[src/rtl/i2c_req_arbiter_if.sv]
// i2c_req_arbiter_if: request, response and I2C-master handshake bundle for i2c_req_arbiter.
interface i2c_req_arbiter_if;
  logic       req0_valid, req0_ready, req0_rw, req1_valid, req1_ready, req1_rw;
  logic [6:0] req0_addr, req1_addr, m_addr;
  logic [7:0] req0_wdata, req1_wdata, rsp_rdata, m_tx_data, m_rx_data;
  logic       rsp_valid, rsp_id, m_rw, m_tx_valid, m_tx_ready, m_rx_valid, m_busy, m_ack_err;
  logic [1:0] rsp_code;
  modport slave (
    input  req0_valid, req0_addr, req0_rw, req0_wdata,
    input  req1_valid, req1_addr, req1_rw, req1_wdata,
    input  m_tx_ready, m_rx_data, m_rx_valid, m_busy, m_ack_err,
    output req0_ready, req1_ready, rsp_valid, rsp_id, rsp_code, rsp_rdata,
    output m_addr, m_rw, m_tx_data, m_tx_valid
  );
  modport master (
    output req0_valid, req0_addr, req0_rw, req0_wdata,
    output req1_valid, req1_addr, req1_rw, req1_wdata,
    output m_tx_ready, m_rx_data, m_rx_valid, m_busy, m_ack_err,
    input  req0_ready, req1_ready, rsp_valid, rsp_id, rsp_code, rsp_rdata,
    input  m_addr, m_rw, m_tx_data, m_tx_valid
  );
endinterface

[src/rtl/i2c_req_arbiter.sv]
// i2c_req_arbiter: round-robin two-requester sequencer for a single-byte I2C master.
// Define I2C_ARB_TIMEOUT_EN to add the launch-to-idle timeout (code 10).
module i2c_req_arbiter #(
  parameter int TIMEOUT = 4096
) (
  input logic clk,
  input logic rst_n,
  i2c_req_arbiter_if.slave bus
);
  typedef enum logic [2:0] {IDLE, LAUNCH, WAIT_BUSY, RUN, RESP} state_t;
  state_t state, state_nx;
  logic last_gnt, cur_id, gnt, accept, done, timed_out;
  logic [1:0] code_nx;
  logic [7:0] rx_byte, rx_nx;
  assign gnt = (bus.req0_valid && bus.req1_valid) ? !last_gnt : bus.req1_valid;
  assign accept = state == IDLE && !bus.m_busy && (bus.req0_valid || bus.req1_valid);
  assign bus.req0_ready = accept && !gnt;
  assign bus.req1_ready = accept && gnt;
  assign rx_nx = (state == RUN && bus.m_rx_valid) ? bus.m_rx_data : rx_byte;
`ifdef I2C_ARB_TIMEOUT_EN
  logic [15:0] cnt;
  always_ff @(posedge clk or negedge rst_n)
    if (!rst_n) cnt <= '0;
    else cnt <= (state == LAUNCH) ? '0 : (state == WAIT_BUSY || state == RUN) ? cnt + 16'd1 : cnt;
  assign timed_out = (state == WAIT_BUSY || state == RUN) && cnt == 16'(TIMEOUT - 1);
`else
  assign timed_out = 1'b0;
`endif
  always_comb begin
    state_nx = state;
    code_nx = 2'b00;
    done = 1'b0;
    unique case (state)
      IDLE: state_nx = accept ? LAUNCH : IDLE;
      LAUNCH: state_nx = WAIT_BUSY;
      WAIT_BUSY: begin
        done = timed_out;
        code_nx = 2'b10;
        state_nx = timed_out ? RESP : bus.m_busy ? RUN : WAIT_BUSY;
      end
      RUN: begin
        // a genuine completion wins over a timeout landing on the same cycle
        done = !bus.m_busy || timed_out;
        code_nx = !bus.m_busy ? {1'b0, bus.m_ack_err} : 2'b10;
        state_nx = done ? RESP : RUN;
      end
      RESP: state_nx = IDLE;
      default: state_nx = IDLE;
    endcase
  end
  always_ff @(posedge clk or negedge rst_n)
    if (!rst_n) begin
      state <= IDLE;
      last_gnt <= 1'b1;
      cur_id <= 1'b0;
      rx_byte <= 8'h00;
      bus.m_addr <= 7'h00;
      bus.m_rw <= 1'b0;
      bus.m_tx_data <= 8'h00;
      bus.m_tx_valid <= 1'b0;
      bus.rsp_valid <= 1'b0;
      bus.rsp_id <= 1'b0;
      bus.rsp_code <= 2'b00;
      bus.rsp_rdata <= 8'h00;
    end else begin
      state <= state_nx;
      rx_byte <= accept ? 8'h00 : rx_nx;
      bus.m_tx_valid <= accept;
      bus.rsp_valid <= done;
      bus.rsp_id <= done ? cur_id : 1'b0;
      bus.rsp_code <= done ? code_nx : 2'b00;
      bus.rsp_rdata <= (done && code_nx == 2'b00 && bus.m_rw) ? rx_nx : 8'h00;
      if (accept) begin
        cur_id <= gnt;
        last_gnt <= gnt;
        bus.m_addr <= gnt ? bus.req1_addr : bus.req0_addr;
        bus.m_rw <= gnt ? bus.req1_rw : bus.req0_rw;
        bus.m_tx_data <= gnt ? bus.req1_wdata : bus.req0_wdata;
      end
    end
endmodule

[src/flat_wrapper.sv]
// flat-port wrapper written by rule: the top's interface ports become plain ports
module i2c_req_arbiter_flat 
#(
  parameter int TIMEOUT = 4096
)
  (clk, rst_n, bus_req0_valid, bus_req0_addr, bus_req0_rw, bus_req0_wdata, bus_req1_valid, bus_req1_addr, bus_req1_rw, bus_req1_wdata, bus_m_tx_ready, bus_m_rx_data, bus_m_rx_valid, bus_m_busy, bus_m_ack_err, bus_req0_ready, bus_req1_ready, bus_rsp_valid, bus_rsp_id, bus_rsp_code, bus_rsp_rdata, bus_m_addr, bus_m_rw, bus_m_tx_data, bus_m_tx_valid);
  i2c_req_arbiter_if bus_i ();
  input logic clk;
  input logic rst_n;
  input wire logic [$bits(bus_i.req0_valid)-1:0] bus_req0_valid;
  input wire logic [$bits(bus_i.req0_addr)-1:0] bus_req0_addr;
  input wire logic [$bits(bus_i.req0_rw)-1:0] bus_req0_rw;
  input wire logic [$bits(bus_i.req0_wdata)-1:0] bus_req0_wdata;
  input wire logic [$bits(bus_i.req1_valid)-1:0] bus_req1_valid;
  input wire logic [$bits(bus_i.req1_addr)-1:0] bus_req1_addr;
  input wire logic [$bits(bus_i.req1_rw)-1:0] bus_req1_rw;
  input wire logic [$bits(bus_i.req1_wdata)-1:0] bus_req1_wdata;
  input wire logic [$bits(bus_i.m_tx_ready)-1:0] bus_m_tx_ready;
  input wire logic [$bits(bus_i.m_rx_data)-1:0] bus_m_rx_data;
  input wire logic [$bits(bus_i.m_rx_valid)-1:0] bus_m_rx_valid;
  input wire logic [$bits(bus_i.m_busy)-1:0] bus_m_busy;
  input wire logic [$bits(bus_i.m_ack_err)-1:0] bus_m_ack_err;
  output wire logic [$bits(bus_i.req0_ready)-1:0] bus_req0_ready;
  output wire logic [$bits(bus_i.req1_ready)-1:0] bus_req1_ready;
  output wire logic [$bits(bus_i.rsp_valid)-1:0] bus_rsp_valid;
  output wire logic [$bits(bus_i.rsp_id)-1:0] bus_rsp_id;
  output wire logic [$bits(bus_i.rsp_code)-1:0] bus_rsp_code;
  output wire logic [$bits(bus_i.rsp_rdata)-1:0] bus_rsp_rdata;
  output wire logic [$bits(bus_i.m_addr)-1:0] bus_m_addr;
  output wire logic [$bits(bus_i.m_rw)-1:0] bus_m_rw;
  output wire logic [$bits(bus_i.m_tx_data)-1:0] bus_m_tx_data;
  output wire logic [$bits(bus_i.m_tx_valid)-1:0] bus_m_tx_valid;
  assign bus_i.req0_valid = bus_req0_valid;
  assign bus_i.req0_addr = bus_req0_addr;
  assign bus_i.req0_rw = bus_req0_rw;
  assign bus_i.req0_wdata = bus_req0_wdata;
  assign bus_i.req1_valid = bus_req1_valid;
  assign bus_i.req1_addr = bus_req1_addr;
  assign bus_i.req1_rw = bus_req1_rw;
  assign bus_i.req1_wdata = bus_req1_wdata;
  assign bus_i.m_tx_ready = bus_m_tx_ready;
  assign bus_i.m_rx_data = bus_m_rx_data;
  assign bus_i.m_rx_valid = bus_m_rx_valid;
  assign bus_i.m_busy = bus_m_busy;
  assign bus_i.m_ack_err = bus_m_ack_err;
  assign bus_req0_ready = bus_i.req0_ready;
  assign bus_req1_ready = bus_i.req1_ready;
  assign bus_rsp_valid = bus_i.rsp_valid;
  assign bus_rsp_id = bus_i.rsp_id;
  assign bus_rsp_code = bus_i.rsp_code;
  assign bus_rsp_rdata = bus_i.rsp_rdata;
  assign bus_m_addr = bus_i.m_addr;
  assign bus_m_rw = bus_i.m_rw;
  assign bus_m_tx_data = bus_i.m_tx_data;
  assign bus_m_tx_valid = bus_i.m_tx_valid;
  i2c_req_arbiter #(.TIMEOUT(TIMEOUT)) u_core (.clk(clk), .rst_n(rst_n), .bus(bus_i));
endmodule
[config.mk]
export PLATFORM = asap7
export DESIGN_NAME = i2c_req_arbiter_flat
export DESIGN_NICKNAME = d
export VERILOG_FILES = /design/src/rtl/i2c_req_arbiter_if.sv /design/src/rtl/i2c_req_arbiter.sv /design/src/flat_wrapper.sv
export SDC_FILE = /design/constraint.sdc
export NUM_CORES = 1
export LEC_CHECK = 0
export BUFFER_PORTS_ARGS = -buffer_cell BUFx4_ASAP7_75t_R
export CAP_MARGIN = 5
export CORE_ASPECT_RATIO = 0.5
export CORE_MARGIN = 1.2
export CORE_UTILIZATION = 50
export CORNER = WC
export CTS_BUF_LIST = BUFx2_ASAP7_75t_R
export DETAILED_ROUTE_END_ITERATION = 8
export GPL_TIMING_DRIVEN = 0
export PLACE_DENSITY = 0.9
export SYNTH_ARGS = -nofsm -noshare
export SYNTH_HDL_FRONTEND = slang
export SYNTH_SLANG_ARGS = --single-unit
[constraint.sdc]
# times in ps, capacitances in fF
create_clock -name clk -period 600 [get_ports clk]
set_input_delay 60 -clock clk [delete_from_list [all_inputs] [get_ports clk]]
set_output_delay 60 -clock clk [all_outputs]
set_load 0.5 [all_outputs]
# ---- After elaboration in Yosys (flattened, before gate mapping)
# Cells that the tools add are included.
dict set report op_classes {
  n_eq_ne 3
  n_mux 16
  reduce_logical 14
}
# op count
set ops {}
lappend ops {{$mux 8} 4}
lappend ops {{$pmux 3 s4} 1}
lappend ops {{$logic_and 1x1->1} 8}
lappend ops {{$mux 7} 1}
lappend ops {{$eq 3x2->1 const B} 2}
lappend ops {{$mux 1} 6}
lappend ops {{$mux 2} 2}
lappend ops {{$pmux 2 s2} 1}
lappend ops {{$eq 3x1->1 const B} 1}
lappend ops {{$logic_not 1->1} 3}
lappend ops {{$logic_not 3->1} 1}
lappend ops {{$mux 3} 1}
lappend ops {{$logic_not 2->1} 1}
lappend ops {{$logic_or 1x1->1} 1}
dict set report word_totals {
  ff_bits 42
  out_inout_bits 31
  wordCells 45
}

# ---- Logic depth before layout (Yosys ltp)
# Gate-level depths: netlist (run 1).
dict set report logic_depth {
  ltp_word 6
  ltp_mapped 7
  depth_no_buf 4
}

# ---- Worst setup path after synthesis (run 1)
# OpenSTA, ideal clock, no wires.
dict set report synth_timing {
  path_kind {flip-flop to output port}
  start {register u_core.bus.rsp_valid (netlist name)}
  end {output bus_req1_ready}
  stages_incl_launch_ff 6
  path_buffers 1
  arrival_time_ps 277.8
  setup_slack_ps 262.2
  t_required_ps 540.0
  path_cell_list {DFFASRHQNx1 > INVx2 > OR4x1 > BUFx6f > OR2x2 > INVx1}
}
# element line
set synth_rtl {}
lappend synth_rtl {{end: declaration} flat_wrapper.sv:24} ;# output wire logic [$bits(bus_i.req1_ready)-1:0] bus_req1_ready;

==> results of run 1 <==
## worst min path at each step
stage                                              endpoint  depth (start not counted)
after floorplan                 u_core.last_gnt$_DFFE_PN1P_                          0
after global placement            u_core.cur_id$_DFFE_PN0P_                          1
after detailed placement          u_core.cur_id$_DFFE_PN0P_                          1
after CTS                  u_core.bus.rsp_code[0]$_DFF_PN0_                          2
after global routing      u_core.bus.rsp_rdata[5]$_DFF_PN0_                          2
final                           u_core.rx_byte[5]$_DFF_PN0_                          2
## metrics by stage
step	cell area, sq um	util
finish	41.2	0.736
global route	41.2	0.736
CTS	41.1	0.735
detailed placement	40.5	0.723
global placement	40.5	0.723
floorplan	31.7	-
## power by group
part           internal (W)  switching (W)
registers         0.0000886      0.0000128
logic             0.0000785      0.0000494
clock network    0.00000835      0.0000207
total              0.000175      0.0000829
## Yosys cell counts
cell,instances,share of area
OR3x1,2,0.0058
BUFx12f,2,0.017
DFFASRHQNx1,40,0.51
INVx1,40,0.058
AND3x1,3,0.0087
BUFx6f,2,0.0097
NOR2x1,2,0.0058
BUFx2,7,0.017
TIELOx1,1,0.0015
AO21x1,16,0.047
INVx2,2,0.0039
OA21x2,24,0.082
OR4x1,9,0.031
OAI21x1,3,0.012
OA211x2,16,0.062
BUFx3,4,0.012
TIEHIx1,1,0.0015
OR2x2,1,0.0029
AND2x2,19,0.055
AND3x4,1,0.0068
NAND2x1,19,0.055
## per-layer routing
layer | up-vias | wire [microns]
M5 | 0 | 57
M6 | 0 | 0
M3 | 124 | 300
M7 | - | 0
M4 | 53 | 53
M1 | 886 | -
M2 | 1167 | 204
## worst reg2reg max path, stage by stage, from the launching register on
cell	delay (ps)
DFFASRHQNx1	95
BUFx2	50
OAI21x1	58
BUFx2	69
AO21x1	40
OA21x2	31
## cells in the final DEF, fill, tap and decap left out, types with 4 or more instances in the layout
cell type    instances
BUFx4               75
INVx1               40
DFFASRHQNx1         40
TIEHIx1             40
OA21x2              24
NAND2x1             19
AND2x2              19
OA211x2             16
AO21x1              16
BUFx2               14
OR4x1                9
BUFx3                4
## area by class of cell
type	instances	area share
multi-input cells	115	0.272
well taps	38	0.0269
clock inverters	3	0.00531
inverters	42	0.0453
tie cells	41	0.0435
repair buffers	77	0.189
flip-flops and latches	40	0.368
clock buffers	5	0.00885
plain buffers	15	0.0407
## cell families after synthesis
| family | count (synthesis) |
|---|---|
| flops | 40 |
| buf+inv | 57 |
| simple gates | 56 |
| compound gates | 59 |
| other cells | 2 |
## flip-flops by register name (all words and copies together), names as in the netlist
name,count
u_core.cur_id,1
u_core.bus.m_rw,1
u_core.bus.rsp_code,1
u_core.bus.rsp_id,1
u_core.last_gnt,1
u_core.bus.m_tx_valid,1
u_core.rx_byte,8
u_core.bus.m_tx_data,8
u_core.bus.rsp_rdata,8
u_core.bus.rsp_valid,1
u_core.bus.m_addr,7
u_core.state,2
==> results.yml, run 1 <==
sta:
  period_minus_slack_ps: 485
  hold_viol: 0
  rsz0062_at_grt: "false"
  setup_tns_ps: 0
  finalSetupViolations: 0
  final_max_slew_viol_count: 0
  setup_ws_ps: 115
  skew_ps: 10.2
  holdWs_ps: 12.5
  fmax_mhz: 2060
  slew_headroom: 0.556
  worstMarginPinSlew_ps: 142
  fin_crit_sh: 0.809
final_layout:
  antenna_cells: 0
  syn_to_final_growth_pct: 37.3
  drive_gt1_frac: 0.482
  fin_cells: 376
  seq_area_sq_um: 15.2
  fin_nets: 385
  multiInputGateArea_sq_um: 11.2
  fill_cells: 296
global_routing:
  grt_usage: 0.0753
  grt_max_degree: 41
  grtUsagem2: 0.146
  grt_use_m4: 0.0282
  top_usage_layer: "M3"
  grt_pass1_wl_microns: 1010
  grt_use_m3: 0.155
  first_global_vias: 2242
  grt.overflow.total: 0
floorplan:
  die_w_microns: 13.4
  io_pins: 79
  dieHeight_microns: 7.88
  core_sq_um: 56.0
  num_rows: 19
  initial_core_util: 0.536
  fp.dieArea_sq_um: 105
setup_path:
  regToRegEndpoint: "u_core.bus.m_rw$_DFFE_PN0P_"
  path_delay_family: "flip-flops"
  cpMaxStageDelayCell: "DFFASRHQNx1"
  crit_required_ps: 540
  cp_cell_sequence: "INVx2 -> OR4x1 -> BUFx6f -> OR2x2 -> INVx1 -> BUFx4"
  crit_path_max_incr_delay_ps: 124
  ff2ff_path_depth: 5
  end_kind: "primary output"
  path_max_fanout: 7
  crit_end: "bus_req1_ready"
  cp.depth: 6
  critPathLaunchType: "flip-flop"
  cp.arrival_ps: 425
  r2r_setup_slack_ps: 232
  criticalPathCategory: "flip-flop to primary output"
  worstReg2RegStart: "u_core.last_gnt$_DFFE_PN1P_"
  path_buf_inv: 4
  startpoint: "u_core.bus.rsp_valid$_DFF_PN0_"
pwr:
  power_density_nw_per_um2: 6280
  vdd_drop_max_v: 0.00384
  leakage_nw: 462
  p_total_w: 0.000259
synth:
  synth_compound_area_frac: 0.202
  synth_comb_area_leader: "compound AO/OA/AOI/OAI gates"
  synth_seq_cells: 40
  synthAdderAreaFrac: 0
  yosysSeqAreaShare: 0.505
  synthCells: 214
  synthesis.area_sq_um: 30.0
  synth_simple_gate_area_share: 0.172
  synth_xor_area_frac: 0
  ys_warn_count: 1
  yosysUniqueCellTypes: 21
  avgSynthCellArea_sq_um: 0.140
clock_tree:
  cts_hold_buf: 1
  postCtsSetupBuffers: 0
  root_buffer: "BUFx2"
  clkSinkCount: 40
  clk-insertion-delay-late_ps: 82
  numCtsBuffers: 5
  clkTransAtPathRegs_ps: 62
  post_cts_resized: 0
  cts_buffer_depth: 2
  cts-htree-levels: 2
  cts_tree: "built"
placement:
  io_buffer_count: 75
  gp_congestion: 0.548
  dp_slack_ps: 208
  place_hpwl_microns: 493
  place_inst: 366
run:
  drv_cap: 0
route:
  vias: 2230
  drtIter0Drc: 31
  drt_pass1_iterations: 3
  wl_per_cell_microns: 1.64
  drt-total-wl_microns: 615
  vias_per_cell: 5.93
  ant_nets: 0
  remaining_drc_errors: 0
run_status:
  status: "finished, final reports clean"
worst_hold_path:
  hp-class: "input port to async pin"
Power figures use the tool's default switching activity.
==> run 2, diff against run 1 <==
clock period = 485 ps   (was 600 ps; I/O delays follow)
==> run 2 against run 1 <==
- clock power increased by 24%
- utilization increased by 0.42 points
- combinational power increased by 25%
- highest routed layer unchanged
- sequential power increased by 24%
- via count increased by 1.3%
- worst hold slack improved by 6.3 ps
- largest power group unchanged
==> results.yml, run 2 (synthesized netlist as in run 1, its figures left out) <==
placement:
  postPlaceCellArea_sq_um: 40.5
  place_hpwl_microns: 493
  io_buffer_count: 75
  gp_congestion: 0.548
  place_inst: 366
final_layout:
  antenna_cells: 0
  multiInputGateArea_sq_um: 11.2
  layout_commonest_cell: "BUFx4"
  fin_nets: 388
  design_area_sq_um: 41.4
  reg_top3: "u_core.bus.m_tx_data (8), u_core.bus.rsp_rdata (8), u_core.rx_byte (8)"
  syn_to_final_growth_pct: 38.1
  drive_gt1_frac: 0.487
  fin_cells: 379
  final_cell_mix: "75 x BUFx4, 40 x INVx1, 40 x DFFASRHQNx1, 40 x TIEHIx1, 24 x OA21x2"
  seq_area_sq_um: 15.2
  fill_cells: 292
global_routing:
  grt_usage: 0.0753
  grt_pass1_wl_microns: 1010
  grt.overflow.total: 0
  grt_max_degree: 41
  first_global_vias: 2248
setup_path:
  path_delay_family: "flip-flops"
  end_kind: "primary output"
  startpoint: "u_core.bus.rsp_valid$_DFF_PN0_"
  crit_path_max_incr_delay_ps: 123
  cp_cell_sequence: "INVx2 -> OR4x1 -> BUFx6f -> OR2x2 -> INVx1 -> BUFx4"
  ff2ff_path_depth: 6
  criticalPathCategory: "flip-flop to primary output"
  r2r_setup_slack_ps: 115
  worstReg2RegStart: "u_core.state[0]$_DFF_PN0_"
  cp.arrival_ps: 422
  path_max_fanout: 7
  regToRegEndpoint: "u_core.bus.rsp_rdata[1]$_DFF_PN0_"
  cpMaxStageDelayCell: "DFFASRHQNx1"
  path_buf_inv: 4
  crit_required_ps: 437
  critPathLaunchType: "flip-flop"
pwr:
  leakage_nw: 467
  p_total_w: 0.000322
  power_density_nw_per_um2: 7760
  vdd_drop_max_v: 0.00475
sta:
  slew_headroom: 0.541
  skew_ps: 11.8
  setup_tns_ps: 0
  fin_crit_sh: 0.969
  holdWs_ps: 18.8
  rsz0062_at_grt: "false"
  hold_viol: 0
  worstMarginPinSlew_ps: 147
  finalSetupViolations: 0
  fmax_mhz: 2130
  period_minus_slack_ps: 470
  final_max_slew_viol_count: 0
route:
  vias: 2259
  ant_nets: 0
  drt-total-wl_microns: 622
  remaining_drc_errors: 0
  wl_per_cell_microns: 1.64
  drtIter0Drc: 55
  vias_per_cell: 5.96
  drt_pass1_iterations: 4
worst_hold_path:
  hold_depth: 4
  hp-class: "input port to flip-flop"
  whs_endpoint: "u_core.state[0]$_DFF_PN0_"
  min_from: "bus_m_busy"
clock_tree:
  root_buffer: "BUFx2"
  cts_tree: "built"
  clkSinkCount: 40
  cts_buffer_depth: 2
  clk-insertion-delay-late_ps: 83
  clkTransAtPathRegs_ps: 64
  numCtsBuffers: 5
  cts-htree-levels: 2
run_status:
  status: "finished, final reports clean"
floorplan:
  core_sq_um: 56.0
  num_rows: 19
  io_pins: 79
  die_w_microns: 13.4
  fp.dieArea_sq_um: 105
  initial_core_util: 0.536
  dieHeight_microns: 7.88
run:
  drv_cap: 0
-- run 2: changes by cell type in the layout (fill, tap and decap cells not counted), sizes merged --
| cell | delta |
|---|---|
| BUF | +3 |
-- run 2: where the power goes --
group          internal [W]  switching, W
Combinational     0.0000980     0.0000615
Sequential         0.000110     0.0000158
Clock             0.0000103     0.0000258
Total              0.000218      0.000103
-- run 2: timing repair --
action | 4_1_cts | 5_1_grt
gates resized for setup | 0 | 1
hold buffers | 2 | 1
hold endpoints to repair | 40 | 1
endpoints found under the setup margin | 0 | 2
setup buffers | 0 | 2
-- run 2: metrics by stage --
step | worst slack, ps | utilization
after floorplan | 151 | -
after global placement | 115 | 0.723
after CTS | 10.5 | 0.736
after global routing | 0.844 | 0.740
final | 14.9 | 0.740
after detailed placement | 111 | 0.723
-- run 2: per-layer routing --
layer	vias up	routed length (microns)	track usage
M2	1177	203	0.146
M1	892	-	-
M4	53	55	0.0282
M7	-	0	0
M5	0	56	0.0417
M6	0	0	0
M3	137	307	0.156
-- run 2: area by class of cell --
type,count,area share
flip-flops and latches,40,0.366
repair buffers,80,0.194
clock inverters,3,0.00528
plain buffers,15,0.0408
clock buffers,5,0.00880
inverters,42,0.0450
tie cells,41,0.0433
well taps,38,0.0267
multi-input cells,115,0.271
-- run 2: worst max-delay path by stage --
stage	to	slack, ps	cells past startpoint
after floorplan	u_core.bus.rsp_rdata[0]$_DFF_PN0_	151	6
after global placement	bus_req0_ready	115	5
after detailed placement	bus_req0_ready	111	5
after CTS	bus_req1_ready	11	6
after global routing	bus_req1_ready	0.8	6
final	bus_req1_ready	15	6
-- run 2: worst min-delay path: stages --
cell,delay [ps]
BUFx4,36
INVx1,17
OR3x1,25
NAND2x1,11
==> run 3, diff against run 2 <==
CELL_PAD_IN_SITES_DETAIL_PLACEMENT = 1   (was not set)
CELL_PAD_IN_SITES_GLOBAL_PLACEMENT = 1   (was not set)
CORE_MARGIN = 1   (was 1.2)
CORE_UTILIZATION = 41   (was 50)
PLACE_DENSITY = 0.94   (was 0.9)
==> run 3 against run 2 <==
- non-clock buffer count fell by 1
- sequential power barely moved
- fmax rose by 1.4%
- clock power fell by 7.7%
- first-iteration DRC count fell by 76%
- power fell by 0.64%
- critical endpoint unchanged
- setup slack improved by 6.5 ps
- die area rose by 7.9%
- cell area barely moved
- clock skew fell by 3.1 ps
- cell count rose by 1.1%
- largest cell class unchanged
- sequential share of layout area barely moved
==> results.yml, run 3 (synthesized netlist as in run 1, its figures left out) <==
run_status:
  status: "finished, final reports clean"
placement:
  place_hpwl_microns: 517
  io_buffer_count: 75
  postPlaceCellArea_sq_um: 40.6
  gp_congestion: 0.523
sta:
  fmax_mhz: 2160
  finalSetupViolations: 0
  slew_headroom: 0.537
  final_max_slew_viol_count: 0
  rsz0062_at_grt: "false"
  setup_tns_ps: 0
  worstMarginPinSlew_ps: 148
  skew_ps: 8.72
  hold_viol: 0
  fin_crit_sh: 0.956
  period_minus_slack_ps: 464
floorplan:
  io_pins: 79
  num_rows: 22
  core_sq_um: 71.5
  die_w_microns: 14.1
  initial_core_util: 0.419
  fp.dieArea_sq_um: 113
  dieHeight_microns: 8.05
global_routing:
  grt_max_degree: 41
  grt_pass1_wl_microns: 1070
  grt_usage: 0.0728
  grt.overflow.total: 0
  first_global_vias: 2393
clock_tree:
  clkSinkCount: 40
  numCtsBuffers: 5
  clk-insertion-delay-late_ps: 79
  clkTransAtPathRegs_ps: 55
  cts_tree: "built"
  cts-htree-levels: 2
  root_buffer: "BUFx2"
  cts_buffer_depth: 2
pwr:
  swShare: 0.317
  seq_power_share: 0.394
  vdd_drop_max_v: 0.00276
  leakage_nw: 464
  power_density_nw_per_um2: 7710
  p_comb_frac: 0.502
  internal_power_w: 0.000218
  clkPwrFrac: 0.104
  p_sw_w: 0.000101
  p_total_w: 0.000320
route:
  drtIter0Drc: 13
  drt-total-wl_microns: 648
  m2_length_microns: 218
  vias_per_cell: 5.78
  remaining_drc_errors: 0
  route.m3.wl_microns: 319
  vias: 2212
  wl_m4_microns: 63
  ant_nets: 0
  drt_pass1_iterations: 2
  wl_per_cell_microns: 1.69
final_layout:
  design_area_sq_um: 41.5
  syn_to_final_growth_pct: 38.1
  fill_cells: 522
  antenna_cells: 0
  final_cell_mix: "75 x BUFx4, 40 x INVx1, 40 x DFFASRHQNx1, 40 x TIEHIx1, 24 x OA21x2"
  fin_nets: 387
  multiInputGateArea_sq_um: 11.2
  layout_commonest_cell: "BUFx4"
  drive_gt1_frac: 0.484
  reg_top3: "u_core.bus.m_tx_data (8), u_core.bus.rsp_rdata (8), u_core.rx_byte (8)"
  seq_area_sq_um: 15.2
run:
  drv_cap: 0
setup_path:
  cp.arrival_ps: 415
  critPathLaunchType: "flip-flop"
  path_max_fanout: 7
  criticalPathCategory: "flip-flop to primary output"
  r2r_setup_slack_ps: 123
  crit_required_ps: 437
  end_kind: "primary output"
worst_hold_path:
  hp-class: "input port to async pin"
==> run 3: area by class of cell <==
type                            instances  area share
Sequential cell                        40       0.366
Inverter                               42      0.0450
Multi-Input combinational cell        115       0.270
Clock inverter                          1     0.00141
Timing Repair Buffer                   79       0.192
Buffer                                 15      0.0408
Tie cell                               41      0.0433
Tap cell                               44      0.0310
Clock buffer                            6      0.0106
==> run 3: final timing paths <==
check	end	cells past startpoint	startpoint
setup / recovery	bus_req1_ready	6	u_core.state[1]$_DFF_PN0_
hold / removal	u_core.bus.rsp_rdata[2]$_DFF_PN0_	2	rst_n
setup reg to reg	u_core.bus.rsp_rdata[3]$_DFF_PN0_	6	u_core.state[0]$_DFF_PN0_
hold reg to reg	u_core.cur_id$_DFFE_PN0P_	1	u_core.cur_id$_DFFE_PN0P_
max in group asynchronous	u_core.last_gnt$_DFFE_PN1P_	2	rst_n
min in group clk	u_core.state[0]$_DFF_PN0_	4	bus_m_busy
==> run 3: worst max-delay path: stages, from the launching register on <==
cell	delay [ps]
DFFASRHQNx1	111
NAND2x1	25
OR4x1	65
BUFx6f	37
OR2x2	47
INVx1	17
BUFx4	34
==> run 3: power by group through the flow <==
| stage | combinational (W) | clock, W | sequential, W |
|---|---|---|---|
| 2_1_floorplan | 0.000110 | 0 | 0.000126 |
| 5_1_grt | 0.000170 | 0.0000362 | 0.000127 |
| 3_5_place_dp | 0.000160 | 0 | 0.000128 |
| 3_3_place_gp | 0.000157 | 0 | 0.000128 |
| 6_report | 0.000160 | 0.0000334 | 0.000126 |
| 4_1_cts | 0.000161 | 0.0000341 | 0.000126 |
==> run 3: through the flow <==
stage / setup WS (ps) / hold WS, ps / utilization / std cells
3_3_place_gp: 112 / 82.7 / 0.568 / 372
4_1_cts: 6.95 / 7.69 / 0.577 / 381
5_1_grt: 2.58 / 9.77 / 0.579 / 383
3_5_place_dp: 107 / 85.5 / 0.568 / 372
2_1_floorplan: 151 / 5.66 / - / 253
6_report: 21.4 / 5.58 / 0.579 / 383
==> run 3: layer usage <==
| layer | track usage | part of all wire |
|---|---|---|
| M6 | 0 | 0 |
| M5 | 0.0353 | 0.073 |
| M7 | 0 | 0 |
| M2 | 0.140 | 0.34 |
| M3 | 0.150 | 0.49 |
| M4 | 0.0326 | 0.097 |
==> run 3: what timing repair did <==
action	CTS	global route
setup buffers	0	2
resized for setup	0	1
hold endpoints to repair	40	0
hold buffers	2	0
setup endpoints to repair	0	2
